--- src/rtl/fmat_pkg.sv ---
// fmat_pkg: shared widths and the pending-write queue entry for the writeback stage.
package fmat_pkg;
    localparam int DATA_WIDTH = 8;
    localparam int ADDR_WIDTH = 3;
    localparam int DEPTH      = 2;

    typedef struct packed {
        logic                  valid;
        logic [ADDR_WIDTH-1:0] rd;
        logic [DATA_WIDTH-1:0] data;
        logic                  dv;
    } wb_entry_t;
endpackage

--- src/rtl/wb_stage_if.sv ---
// wb_stage_if: execute, memory, regfile write/read and forwarding signals of the writeback stage.
interface wb_stage_if;
    import fmat_pkg::*;
    logic                  ex_valid_i, ex_ready_o, ex_wr_i, ex_is_load_i;
    logic [ADDR_WIDTH-1:0] ex_rd_i;
    logic [DATA_WIDTH-1:0] ex_data_i;
    logic                  mem_rvalid_i;
    logic [DATA_WIDTH-1:0] mem_rdata_i;
    logic                  rf_wen_o;
    logic [ADDR_WIDTH-1:0] rf_waddr_o;
    logic [DATA_WIDTH-1:0] rf_wdata_o;
    logic [ADDR_WIDTH-1:0] rd1_addr_i, rd2_addr_i;
    logic [DATA_WIDTH-1:0] rf_rd1_i, rf_rd2_i, fwd1_o, fwd2_o;
    logic                  hazard1_o, hazard2_o, err_o;

    modport slave (
        input  ex_valid_i, ex_wr_i, ex_is_load_i, ex_rd_i, ex_data_i,
               mem_rvalid_i, mem_rdata_i, rd1_addr_i, rd2_addr_i, rf_rd1_i, rf_rd2_i,
        output ex_ready_o, rf_wen_o, rf_waddr_o, rf_wdata_o,
               fwd1_o, fwd2_o, hazard1_o, hazard2_o, err_o
    );
    modport master (
        output ex_valid_i, ex_wr_i, ex_is_load_i, ex_rd_i, ex_data_i,
               mem_rvalid_i, mem_rdata_i, rd1_addr_i, rd2_addr_i, rf_rd1_i, rf_rd2_i,
        input  ex_ready_o, rf_wen_o, rf_waddr_o, rf_wdata_o,
               fwd1_o, fwd2_o, hazard1_o, hazard2_o, err_o
    );
endinterface

--- src/rtl/wb_bypass_mux.sv ---
// wb_bypass_mux: one read port's bypass; youngest queue match wins, then the in-flight write, then the regfile.
module wb_bypass_mux
    import fmat_pkg::*;
(
    input  wb_entry_t             e0,
    input  wb_entry_t             e1,
    input  logic                  wen,
    input  logic [ADDR_WIDTH-1:0] waddr,
    input  logic [DATA_WIDTH-1:0] wdata,
    input  logic [ADDR_WIDTH-1:0] addr,
    input  logic [DATA_WIDTH-1:0] rf_rd,
    output logic [DATA_WIDTH-1:0] fwd,
    output logic                  hazard
);
    logic      m0, m1;
    wb_entry_t hit;

    assign m0     = e0.valid && e0.rd == addr;
    assign m1     = e1.valid && e1.rd == addr;
    assign hit    = m1 ? e1 : e0;
    assign hazard = (m0 || m1) && !hit.dv;
    assign fwd    = (m0 || m1) ? (hit.dv ? hit.data : rf_rd) :
                    (wen && waddr == addr) ? wdata : rf_rd;
endmodule

--- src/rtl/wb_stage.sv ---
// wb_stage: 2-entry in-order writeback queue feeding the regfile write port, with load fill and operand bypass.
module wb_stage
    import fmat_pkg::*;
(
    input logic       clk,
    input logic       rst_i,
    wb_stage_if.slave bus
);
    wb_entry_t             q0, q1, f0, f1, p0, p1, n0, n1, in_e;
    logic                  pop, push, fill0, fill1;
    logic                  wen_q, err_q;
    logic [ADDR_WIDTH-1:0] waddr_q;
    logic [DATA_WIDTH-1:0] wdata_q;

    assign bus.ex_ready_o = !rst_i && !(q0.valid && q1.valid);
    assign bus.rf_wen_o   = wen_q;
    assign bus.rf_waddr_o = waddr_q;
    assign bus.rf_wdata_o = wdata_q;
    assign bus.err_o      = err_q;

    // q0 is always the oldest entry; fill applies first, then pop shifts, then push lands in the first free slot
    always_comb begin
        pop   = q0.valid && q0.dv;
        push  = bus.ex_valid_i && bus.ex_ready_o && bus.ex_wr_i;
        fill0 = bus.mem_rvalid_i && q0.valid && !q0.dv;
        fill1 = bus.mem_rvalid_i && !fill0 && q1.valid && !q1.dv;
        f0    = fill0 ? '{1'b1, q0.rd, bus.mem_rdata_i, 1'b1} : q0;
        f1    = fill1 ? '{1'b1, q1.rd, bus.mem_rdata_i, 1'b1} : q1;
        in_e  = '{1'b1, bus.ex_rd_i, bus.ex_is_load_i ? '0 : bus.ex_data_i, !bus.ex_is_load_i};
        p0    = pop ? f1 : f0;
        p1    = pop ? '0 : f1;
        n0    = (push && !p0.valid) ? in_e : p0;
        n1    = (push && p0.valid) ? in_e : p1;
    end

    always_ff @(posedge clk) begin
        if (rst_i) begin
            q0      <= '0;
            q1      <= '0;
            wen_q   <= 1'b0;
            waddr_q <= '0;
            wdata_q <= '0;
            err_q   <= 1'b0;
        end else begin
            q0    <= n0;
            q1    <= n1;
            wen_q <= pop;
            if (pop) begin
                waddr_q <= q0.rd;
                wdata_q <= q0.data;
            end
            if (bus.mem_rvalid_i && !fill0 && !fill1) err_q <= 1'b1;
        end
    end

    wb_bypass_mux u_byp1 (
        .e0(q0), .e1(q1), .wen(wen_q), .waddr(waddr_q), .wdata(wdata_q),
        .addr(bus.rd1_addr_i), .rf_rd(bus.rf_rd1_i), .fwd(bus.fwd1_o), .hazard(bus.hazard1_o)
    );
    wb_bypass_mux u_byp2 (
        .e0(q0), .e1(q1), .wen(wen_q), .waddr(waddr_q), .wdata(wdata_q),
        .addr(bus.rd2_addr_i), .rf_rd(bus.rf_rd2_i), .fwd(bus.fwd2_o), .hazard(bus.hazard2_o)
    );
endmodule

--- src/flat_wrapper.sv ---
// flat-port wrapper written by rule: the top's interface ports become plain ports
module wb_stage_flat import fmat_pkg::*;
  (clk, rst_i, bus_ex_valid_i, bus_ex_wr_i, bus_ex_is_load_i, bus_ex_rd_i, bus_ex_data_i, bus_mem_rvalid_i, bus_mem_rdata_i, bus_rd1_addr_i, bus_rd2_addr_i, bus_rf_rd1_i, bus_rf_rd2_i, bus_ex_ready_o, bus_rf_wen_o, bus_rf_waddr_o, bus_rf_wdata_o, bus_fwd1_o, bus_fwd2_o, bus_hazard1_o, bus_hazard2_o, bus_err_o);
  wb_stage_if bus_i ();
  input logic clk;
  input logic rst_i;
  input wire logic [$bits(bus_i.ex_valid_i)-1:0] bus_ex_valid_i;
  input wire logic [$bits(bus_i.ex_wr_i)-1:0] bus_ex_wr_i;
  input wire logic [$bits(bus_i.ex_is_load_i)-1:0] bus_ex_is_load_i;
  input wire logic [$bits(bus_i.ex_rd_i)-1:0] bus_ex_rd_i;
  input wire logic [$bits(bus_i.ex_data_i)-1:0] bus_ex_data_i;
  input wire logic [$bits(bus_i.mem_rvalid_i)-1:0] bus_mem_rvalid_i;
  input wire logic [$bits(bus_i.mem_rdata_i)-1:0] bus_mem_rdata_i;
  input wire logic [$bits(bus_i.rd1_addr_i)-1:0] bus_rd1_addr_i;
  input wire logic [$bits(bus_i.rd2_addr_i)-1:0] bus_rd2_addr_i;
  input wire logic [$bits(bus_i.rf_rd1_i)-1:0] bus_rf_rd1_i;
  input wire logic [$bits(bus_i.rf_rd2_i)-1:0] bus_rf_rd2_i;
  output wire logic [$bits(bus_i.ex_ready_o)-1:0] bus_ex_ready_o;
  output wire logic [$bits(bus_i.rf_wen_o)-1:0] bus_rf_wen_o;
  output wire logic [$bits(bus_i.rf_waddr_o)-1:0] bus_rf_waddr_o;
  output wire logic [$bits(bus_i.rf_wdata_o)-1:0] bus_rf_wdata_o;
  output wire logic [$bits(bus_i.fwd1_o)-1:0] bus_fwd1_o;
  output wire logic [$bits(bus_i.fwd2_o)-1:0] bus_fwd2_o;
  output wire logic [$bits(bus_i.hazard1_o)-1:0] bus_hazard1_o;
  output wire logic [$bits(bus_i.hazard2_o)-1:0] bus_hazard2_o;
  output wire logic [$bits(bus_i.err_o)-1:0] bus_err_o;
  assign bus_i.ex_valid_i = bus_ex_valid_i;
  assign bus_i.ex_wr_i = bus_ex_wr_i;
  assign bus_i.ex_is_load_i = bus_ex_is_load_i;
  assign bus_i.ex_rd_i = bus_ex_rd_i;
  assign bus_i.ex_data_i = bus_ex_data_i;
  assign bus_i.mem_rvalid_i = bus_mem_rvalid_i;
  assign bus_i.mem_rdata_i = bus_mem_rdata_i;
  assign bus_i.rd1_addr_i = bus_rd1_addr_i;
  assign bus_i.rd2_addr_i = bus_rd2_addr_i;
  assign bus_i.rf_rd1_i = bus_rf_rd1_i;
  assign bus_i.rf_rd2_i = bus_rf_rd2_i;
  assign bus_ex_ready_o = bus_i.ex_ready_o;
  assign bus_rf_wen_o = bus_i.rf_wen_o;
  assign bus_rf_waddr_o = bus_i.rf_waddr_o;
  assign bus_rf_wdata_o = bus_i.rf_wdata_o;
  assign bus_fwd1_o = bus_i.fwd1_o;
  assign bus_fwd2_o = bus_i.fwd2_o;
  assign bus_hazard1_o = bus_i.hazard1_o;
  assign bus_hazard2_o = bus_i.hazard2_o;
  assign bus_err_o = bus_i.err_o;
  wb_stage u_core (.clk(clk), .rst_i(rst_i), .bus(bus_i));
endmodule
--- config.mk ---
export PLATFORM = asap7
export DESIGN_NAME = wb_stage_flat
export DESIGN_NICKNAME = d
export VERILOG_FILES = /design/src/rtl/fmat_pkg.sv /design/src/rtl/wb_stage_if.sv /design/src/rtl/wb_bypass_mux.sv /design/src/rtl/wb_stage.sv /design/src/flat_wrapper.sv
export SDC_FILE = /design/constraint.sdc
export NUM_CORES = 1
export LEC_CHECK = 0
export ABC_AREA = 1
export BUFFER_PORTS_ARGS = -buffer_cell BUFx2_ASAP7_75t_R
export CORE_MARGIN = 1
export CORE_UTILIZATION = 25
export CORNER = BC
export CTS_CLUSTER_SIZE = 12
export DETAILED_ROUTE_END_ITERATION = 8
export SETUP_SLACK_MARGIN = 20.0
export SLEW_MARGIN = 25
export SYNTH_ARGS = -nofsm -noshare
export SYNTH_HDL_FRONTEND = slang
export SYNTH_SLANG_ARGS = --single-unit
--- constraint.sdc ---
# times in ps, capacitances in fF
create_clock -name clk -period 250 [get_ports clk]
set_clock_uncertainty 5 [all_clocks]
set_input_delay 0 -clock clk [delete_from_list [all_inputs] [get_ports clk]]
set_output_delay 0 -clock clk [all_outputs]
set_load 5 [all_outputs]
==> results of run 1 <==
[per-stage QoR]
| stage | TNS (ps) | worst slack [ps] | hold WS, ps |
|---|---|---|---|
| finish | 0 | 7.505 | 1.727 |
| global placement | 0 | 34.13 | 12.67 |
| floorplan | 0 | 52.44 | -2.660 |
| detailed placement | 0 | 31.26 | 12.67 |
| global route | -5.834 | -1.812 | 0.9186 |
| CTS | 0 | 7.505 | 0.1256 |
[metal layers]
metal  part of all wire  vias to the layer above  track usage
M1                    -                     1904            -
M2                 0.44                     2537       0.1587
M3                 0.44                      222       0.1147
M4                0.086                       36      0.01815
M5                0.033                        0      0.01441
M6                    0                        0            0
M7                    0                        -            0
[final cells by class]
type	count	area, sq um	share of cell area
tap	110	3.208	0.04344
timing repair inverter	1	0.1166	0.001579
sequential	39	11.46	0.1552
clock buffer	6	0.9477	0.01283
timing repair buffer	166	13.02	0.1763
multi-input combinational	381	42.44	0.5747
clock inverter	1	0.07290	0.0009872
inverter	52	2.581	0.03495
[power breakdown]
group | leakage (nW) | switching, W | internal, W
clock network | 0.886 | 0.0000875 | 0.000103
logic | 41.2 | 0.000115 | 0.0000915
registers | 6.68 | 0.00000694 | 0.000243
[critical path, cell delays in order (launching register included)]
cell      delay (ps)
DFFHQNx2          52
OR2x2             24
NAND2x2           16
INVx4              8
NAND2x2            9
OAI21x1           16
BUFx6f            20
INVx8              7
AOI21x1           10
AOI21x1           10
BUFx3             18
[worst max path at each step]
stage                                      end  slack [ps]
floorplan           u_core.q1[10]$_SDFFE_PP0P_          52
global placement                 bus_fwd2_o[7]          34
detailed placement               bus_fwd2_o[3]          31
CTS                              bus_fwd2_o[1]           8
global route                     bus_fwd2_o[3]          -2
finish                           bus_fwd2_o[3]           8
[placed cells by master (no fill, tap or decap), types with 4 or more instances in the layout]
cell and n:
AND2x2 16, AND3x1 4, AO21x1 12, AO22x1 6, AOI21x1 74, BUFx2 125
BUFx3 35, BUFx4 5, BUFx6f 5, DFFHQNx1 33, DFFHQNx2 6, INVx1 44
NAND2x1 88, NAND2x2 8, NAND3x1 8, NOR2x1 49, NOR2x2 7, NOR3x1 10
NOR3x2 8, OA21x2 37, OAI21x1 31, XNOR2x2 4, XOR2x2 12
[logic make-up after synthesis]
group	after synthesis
DFF	39
AOI/OAI and AO/OA	163
and+or+nand+nor	201
xor gates and xnor gates	16
buffers and inverters	75
[flip-flops by register name, indices dropped and copies added (netlist names)]
name,count
u_core.q1,13
u_core.bus.rf_wdata_o,8
u_core.bus.rf_wen_o,1
u_core.bus.rf_waddr_o,3
u_core.q0,13
u_core.bus.err_o,1
[repair_timing]
action	CTS	global route
pin swaps	14	15
gates resized for setup	44	3
setup buffers	5	0
gates cloned	2	0
hold buffers	64	0
endpoints found under the hold margin	37	0
endpoints found under the setup margin	18	17
==> impl_metrics.csv, run 1 <==
group,metric,value,unit
synthesis,synth_compound_area_frac,0.3216,
global_route,grt_pass1_vias,4432,
routing,wl_m2,637,um
setup_path,path_class,"reg2out",
power,powerDensity,8758,nW/um^2
placement,gp_congestion,0.5748,
routing,m4_length,125,um
synthesis,ys.flop_type,"DFFHQNx1",
clock_network,cts_buffer_depth,2,
routing,wirelength,1458,um
routing,drc,0,
synthesis,synth_cells,494,
synthesis,syn_nets,541,
synthesis,yosys_register_bits,39,
placement,place_inst,678,
sta,tightest_slew,92.96,ps
sta,relSlewSlack,0.7095,
sta,finalHoldViolCount,0,
routing,wire_per_inst,1.929,um
routing,dr.pass1.iters,4,
setup_path,r2r-end,"u_core.q0[6]$_SDFFE_PP0P_",
placement,dp_hpwl,1159,um
die,num_rows,55,
global_route,grt_use_total,0.06264,
worst_hold_path,hold_path.class,"in2reg",
synthesis,synth.top_cell.area_share,0.1999,
setup_path,cp.arrival,238,ps
placement,dpl_cell_area,65.30,sq um
synthesis,synth_common_cells,"92 x NAND2x1, 74 x AOI21x1, 51 x NOR2x1",
layout,finalInstanceArea,73.85,sq um
layout,drive_gt1_frac,0.4396,
job,timing.max_cap.violations,0,
routing,vias,4699,
power,vdd_drop_max,3.184,mV
synthesis,synth.distinct_cells,28,
placement,portBuffers,78,
synthesis,synth-xor-area-share,0.04511,
die,io-pin-count,79,
synthesis,synthAdderAreaFrac,0,
setup_path,required,245,ps
run_status,status,"finished, final reports clean",
sta,finalMaxSlewViolations,0,
layout,antenna-diode-count,0,
die,dieHeight,17.09,um
setup_path,crit_fanout,5,
die,initial_core_util,0.2552,
power,finalPower,0.0006468,W
setup_path,endpoint_kind,"primary output",
global_route,grt_max_degree,23,
die,die_area,291.9,sq um
synthesis,synth_comb_area_leader,"simple AND/OR/NAND/NOR gates",
die,die_x,17.09,um
synthesis,synthSimpleGateAreaFrac,0.3506,
clock_network,cts_tree,"done",
global_route,grt_pass1_wl,2298,um
setup_path,cp-start-kind,"flop",
routing,wl_m3,646,um
synthesis,yosys.area.top_type,"DFFHQNx1",
routing,first_iter_violations,44,
sta,fmax,4124,MHz
layout,final_cells,756,
synthesis,ys_seq_area_frac,0.1999,
power,leakage,48.74,nW
synthesis,ys_top_cells_by_area,"DFFHQNx1 20%, AOI21x1 15%, NAND2x1 14%",
synthesis,yosys_warnings,1,
die,core,222.9,sq um
global_route,grt_overflow,0,
synthesis,synth-async-reset-ratio,0,
synthesis,synth_area,56.89,sq um
routing,viasPerCell,6.216,
sta,rsz0062_at_grt,"true",
sta,period_needed,242.5,ps
setup_path,r2r_slack,30,ps
clock_network,root_buffer,"BUFx4",
setup_path,timing.rr.start,"u_core.q0[12]$_SDFF_PP0_",
sta,finalSetupViolCount,0,
worst_hold_path,holdPathEnd,"u_core.q1[9]$_SDFFE_PP0P_",
routing,postRouteAntennaNets,0,
worst_hold_path,hold_start,"bus_ex_rd_i[0]",
worst_hold_path,min_delay_path_depth,5,
layout,final_nets,693,
layout,n_fill_cell,1163,
setup_path,crit_start,"u_core.q1[9]$_SDFFE_PP0P_",
synthesis,synth_area_per_cell,0.1152,sq um
clock_network,clock_latency,43,ps
clock_network,htreeDepth,2,
sta,layout_worst_path_cycle_share,0.9700,
layout,post-route-util,0.3313,
clock_network,cts_made_buffers,5,
clock_network,cts.reportedPaths.clkPinSlew,18,ps
layout,area_growth,29.81,%
clock_network,cts.sinks,39,
synthesis,yosysMostFrequentCell,"NAND2x1",
setup_path,worst-r2r-cell-count,10,
No activity file was read; power rests on OpenSTA's default activity.
==> inputs of run 2 (changes only) <==
- CORE_MARGIN: 1 -> 2.5
- SYNTH_HIERARCHICAL: not set -> 1
- SYNTH_MINIMUM_KEEP_SIZE: not set -> 0
==> impl_metrics.csv, run 2 <==
group,metric,value,unit
sta,finalHoldViolCount,0,
setup_path,required,245,ps
power,powerDensity,10320,nW/um^2
routing,first_iter_violations,59,
setup_path,endpoint_kind,"primary output",
synthesis,synth_area_per_cell,0.1133,sq um
layout,n_fill_cell,1160,
synthesis,synth-async-reset-ratio,0,
global_route,grt_pass1_wl,2458,um
setup_path,r2r_slack,29,ps
placement,portBuffers,78,
synthesis,synth_common_cells,"85 x INVx1, 71 x OAI21x1, 66 x AOI21x1",
routing,highest-signal-layer,"M5",
synthesis,ys_top_cells_by_area,"DFFHQNx1 19%, OAI21x1 14%, AOI21x1 13%",
setup_path,crit_fanout,5,
sta,finalSetupViolCount,0,
routing,wire_per_inst,1.973,um
placement,dp_hpwl,1280,um
setup_path,cp-start-kind,"flop",
routing,dr.pass1.iters,4,
clock_network,cts.sinks,39,
die,num_rows,55,
layout,regArea,11.40,sq um
power,vdd_drop_max,3.531,mV
clock_network,cts.reportedPaths.clkPinSlew,20,ps
layout,mostFrequentLayoutCells,"123 x BUFx2, 81 x INVx1, 71 x OAI21x1",
die,core,226.1,sq um
die,initial_core_util,0.2581,
sta,rsz0062_at_grt,"true",
sta,period_needed,245.1,ps
placement,place_inst,711,
setup_path,path_class,"reg2out",
clock_network,cts_buffer_depth,2,
sta,finalMaxSlewViolations,0,
synthesis,yosysMostFrequentCell,"INVx1",
routing,m4_length,106,um
synthesis,synth_area,58.36,sq um
synthesis,synth_cells,515,
layout,final_cells,802,
clock_network,cts_made_buffers,5,
layout,post-route-util,0.3423,
global_route,grt_pass1_vias,4556,
die,io-pin-count,79,
routing,postRouteAntennaNets,0,
clock_network,htreeDepth,2,
setup_path,cp.arrival,240,ps
layout,multi_input_area,42.49,sq um
layout,area_growth,32.62,%
synthesis,synth.top_cell.area_share,0.1949,
synthesis,yosys.area.top_type,"DFFHQNx1",
die,dieHeight,20.28,um
placement,gp_congestion,0.5463,
layout,final_nets,738,
synthesis,synth.distinct_cells,26,
routing,wl_m2,705,um
layout,antenna-diode-count,0,
run_status,status,"finished, final reports clean",
synthesis,ys_seq_area_frac,0.1949,
synthesis,yosys_warnings,35,
sta,layout_worst_path_cycle_share,0.9802,
die,die_area,411.2,sq um
global_route,grt_max_degree,21,
global_route,grt_overflow,0,
routing,wl_m3,709,um
clock_network,clock_latency,43,ps
power,finalPower,0.0007989,W
job,timing.max_cap.violations,0,
worst_hold_path,hold_path.class,"in2reg",
layout,final_common_cell,"BUFx2",
routing,drc,0,
clock_network,root_buffer,"BUFx4",
sta,relSlewSlack,0.7431,
die,die_x,20.28,um
sta,tightest_slew,82.20,ps
layout,drive_gt1_frac,0.4220,
clock_network,cts_tree,"done",
routing,vias,4853,
sta,fmax,4081,MHz
power,leakage,52.25,nW
routing,wirelength,1582,um
routing,viasPerCell,6.051,
synthesis,yosys_register_bits,39,
synthesis,syn_nets,562,
global_route,grt_use_total,0.04649,
synthesis,ys.flop_type,"DFFHQNx1",
-- run 2: changes by cell type in the layout (fill, tap and decap cells not counted), moves of 7 or more --
cell,delta
OAI21x1,+40
INVx1,+37
NAND2x1,-31
NAND3x1,+19
NOR2x1,-19
BUFx3,+13
NOR3x1,-10
AOI21x1,-8
NOR3x2,-8
AND2x2,+7
-- run 2: critical path, cell delays in order, from the launching register on --
cell      delay, ps
DFFHQNx1         42
INVx2            17
XOR2x1           22
NOR2x2           16
NAND2x2          16
OAI21x1          15
BUFx6f           19
INVx6             8
AOI21x1           9
AOI21x1          10
BUFx3            18
-- run 2: cell families after synthesis --
family,synth area share
buffers and inverters,0.09143
AND/OR/NAND/NOR,0.2983
XOR/XNOR,0.05646
flip-flops,0.1949
AO/OA/AOI/OAI,0.3590
-- run 2: area by class of cell --
| cell class | count | area share |
|---|---|---|
| multi-input cells | 375 | 0.5489 |
| repair buffers | 179 | 0.1852 |
| flip-flops and latches | 39 | 0.1473 |
| inverters | 89 | 0.05368 |
| well taps | 110 | 0.04144 |
| clock buffers | 8 | 0.02091 |
| repair inverters | 2 | 0.002637 |
-- run 2: final timing paths --
path	start	cells after the start	end
worst max register to register	u_core/q0[12]$_SDFF_PP0_	8	u_core/q1[7]$_SDFF_PP0_
worst min-delay path	bus_ex_is_load_i	6	u_core/q1[0]$_SDFF_PP0_
worst min register to register	u_core/bus.err_o$_SDFFE_PP0P_	2	u_core/bus.err_o$_SDFFE_PP0P_
worst max-delay path	u_core/q1[11]$_SDFFE_PP0P_	10	bus_fwd1_o[6]
-- run 2: routing by layer --
metal	vias up	track usage
M1	2011	-
M2	2632	0.1144
M3	175	0.08473
M4	35	0.01400
M5	0	0.01309
M6	0	0
M7	-	0
-- run 2: metrics by stage --
stage | TNS, ps | hold slack, ps | worst slack, ps | instance area (sq um)
floorplan | 0 | 1.415 | 30.63 | 58.36
global placement | 0 | 15.78 | 24.14 | 68.00
detailed placement | 0 | 16.01 | 20.58 | 68.00
CTS | 0 | 1.525 | 5.849 | 76.69
global route | -31.92 | 2.399 | -4.257 | 77.41
finish | 0 | 2.105 | 4.944 | 77.41
-- run 2: power by group --
part | internal [W] | switching, W
clock | 0.000181 | 0.0000917
combinational | 0.000113 | 0.000159
sequential | 0.000248 | 0.00000610
total | 0.000542 | 0.000257
-- run 2: what timing repair did --
action                                 in CTS  in global routing
setup buffers                              14                  2
hold buffers                               63                  0
gates cloned                                2                  2
pin swaps                                   7                 15
resized for setup                          34                  9
setup endpoints to repair                  18                 24
endpoints found under the hold margin      27                  0
==> inputs of run 3 (changes only) <==
- CORE_MARGIN: 2.5 -> 1.2
- PLACE_DENSITY_LB_ADDON: not set -> 0.08
- TNS_END_PERCENT: not set -> 20
==> impl_metrics.csv, run 3 (synthesis results as in run 2) <==
group,metric,value,unit
run_status,status,"finished, final reports clean",
placement,dp_hpwl,1319,um
routing,viasPerCell,5.965,
setup_path,r2r_slack,31,ps
sta,whs,3.385,ps
clock_network,root_buffer,"BUFx4",
sta,fmax,4125,MHz
setup_path,cp.arrival,237,ps
worst_hold_path,holdPathEnd,"u_core/q0[1]$_SDFFE_PP0P_",
power,leakage,51.41,nW
die,initial_core_util,0.2535,
power,finalPower,0.0007000,W
setup_path,cp-start-kind,"flop",
die,io-pin-count,79,
worst_hold_path,hold_path.class,"in2reg",
layout,mostFrequentLayoutCells,"129 x BUFx2, 81 x INVx1, 71 x OAI21x1",
layout,drive_gt1_frac,0.4188,
setup_path,critPathSlowestCell,"DFFHQNx1",
global_route,grt_overflow,0,
clock_network,cts.sinks,39,
routing,wire_per_inst,2.026,um
placement,place_inst,713,
layout,post-route-util,0.3321,
setup_path,critPathBufInv,3,
setup_path,slowest_delay,42,ps
clock_network,clock_latency,44,ps
die,die_x,17.68,um
setup_path,cp_cell_sequence,"INVx2, XOR2x1, NOR2x2, NAND2x2, OAI21x1, BUFx3, NOR2x1, AOI21x1, BUFx3",
setup_path,endpoint_kind,"primary output",
layout,antenna-diode-count,0,
routing,wirelength,1625,um
setup_path,r2r-end,"u_core/q1[3]$_SDFF_PP0_",
layout,final_common_cell,"BUFx2",
sta,finalMaxSlewViolations,0,
placement,gp_congestion,0.5279,
placement,portBuffers,78,
sta,period_needed,242.4,ps
die,core,230.2,sq um
sta,relSlewSlack,0.7325,
global_route,grt_pass1_vias,4811,
worst_hold_path,hold_start,"bus_mem_rdata_i[0]",
routing,postRouteAntennaNets,0,
routing,first_iter_violations,29,
global_route,grt_use_total,0.06423,
sta,rsz0062_at_grt,"true",
routing,dr.pass1.iters,2,
job,timing.max_cap.violations,0,
clock_network,cts_buffer_depth,2,
setup_path,crit_fanout,5,
setup_path,worst-r2r-cell-count,9,
setup_path,crit_family,"buffers and inverters",
setup_path,timing.rr.start,"u_core/q0[12]$_SDFF_PP0_",
layout,area_growth,31.00,%
setup_path,required,245,ps
die,num_rows,56,
sta,finalSetupViolCount,0,
die,die_area,312.5,sq um
layout,n_fill_cell,1182,
power,vdd_drop_max,3.176,mV
sta,tns,0,ps
routing,vias,4784,
die,dieHeight,17.68,um
routing,drc,0,
worst_hold_path,min_delay_path_depth,6,
setup_path,crit_top_cell,"BUFx3",
sta,layout_worst_path_cycle_share,0.9696,
layout,final_nets,736,
clock_network,cts.reportedPaths.clkPinSlew,19,ps
layout,final_cells,802,
global_route,grt_pass1_wl,2567,um
setup_path,path_class,"reg2out",
power,powerDensity,9155,nW/um^2
sta,finalHoldViolCount,0,
clock_network,cts_tree,"done",
global_route,grt_max_degree,21,
clock_network,htreeDepth,2,
clock_network,cts_made_buffers,5,
sta,tightest_slew,85.61,ps
==> run 3: cell count changes in the layout (fill, tap and decap cells not counted), sizes merged <==
cell / previous run / this run
BUF: 187 / 188
INV: 91 / 89
NAND2: 64 / 63
==> run 3: worst max-delay path by stage <==
stage / from / end / slack [ps] / depth (start not counted)
5_1_grt: u_core/q1[9]$_SDFFE_PP0P_ / bus_fwd2_o[3] / -4 / 9
4_1_cts: u_core/q1[9]$_SDFFE_PP0P_ / bus_fwd2_o[1] / 5 / 10
2_1_floorplan: u_core/q1[9]$_SDFFE_PP0P_ / bus_fwd1_o[4] / 31 / 8
3_5_place_dp: u_core/q1[9]$_SDFFE_PP0P_ / bus_fwd1_o[3] / 23 / 9
3_3_place_gp: u_core/q1[9]$_SDFFE_PP0P_ / bus_fwd2_o[4] / 26 / 9
6_report: u_core/q1[11]$_SDFFE_PP0P_ / bus_fwd2_o[3] / 8 / 9
==> run 3: worst min-delay path: stages <==
cell	delay (ps)
BUFx2	11
BUFx2	13
AND2x2	14
OAI21x1	9
AOI21x1	6
BUFx2	12
==> run 3: final cells by class <==
type	count	area [sq um]	share of cell area
repair buffers	180	14.42	0.1886
flip-flops and latches	39	11.39	0.1489
multi-input cells	374	42.34	0.5538
inverters	89	4.155	0.05435
clock buffers	8	0.8894	0.01163
well taps	112	3.266	0.04272
==> run 3: report_power, final <==
| part | switching [W] | total [W] | leakage, nW | internal (W) |
|---|---|---|---|---|
| Clock | 0.0000874 | 0.000173 | 0.696 | 0.0000851 |
| Sequential | 0.00000607 | 0.000255 | 6.44 | 0.000249 |
| Combinational | 0.000159 | 0.000273 | 44.3 | 0.000114 |
| Total | 0.000253 | 0.000700 | 51.4 | 0.000447 |
==> run 3: metal layers <==
layer  wire length [um]  track usage  vias to the layer above
M3                  780       0.1287                      141
M1                    -            -                     2004
M5                   35      0.01296                        0
M2                  731       0.1525                     2604
M7                    0            0                        -
M4                   77      0.01632                       35
M6                    0            0                        0
==> run 3: timing repair <==
action / 4_1_cts / 5_1_grt
resized for setup: 25 / 13
setup buffers: 13 / 2
hold buffers: 65 / 0
endpoints found under the setup margin: 18 / 19
hold endpoints to repair: 27 / 0
pin swaps: 6 / 5
cloned: 1 / 0
==> run 3: per-stage QoR <==
| stage | cell area (sq um) | setup WS (ps) |
|---|---|---|
| after detailed placement | 68.06 | 22.94 |
| final | 76.46 | 7.592 |
| after CTS | 75.71 | 4.954 |
| after global routing | 76.46 | -3.912 |
| after global placement | 68.06 | 26.36 |
| after floorplan | 58.36 | 30.63 |
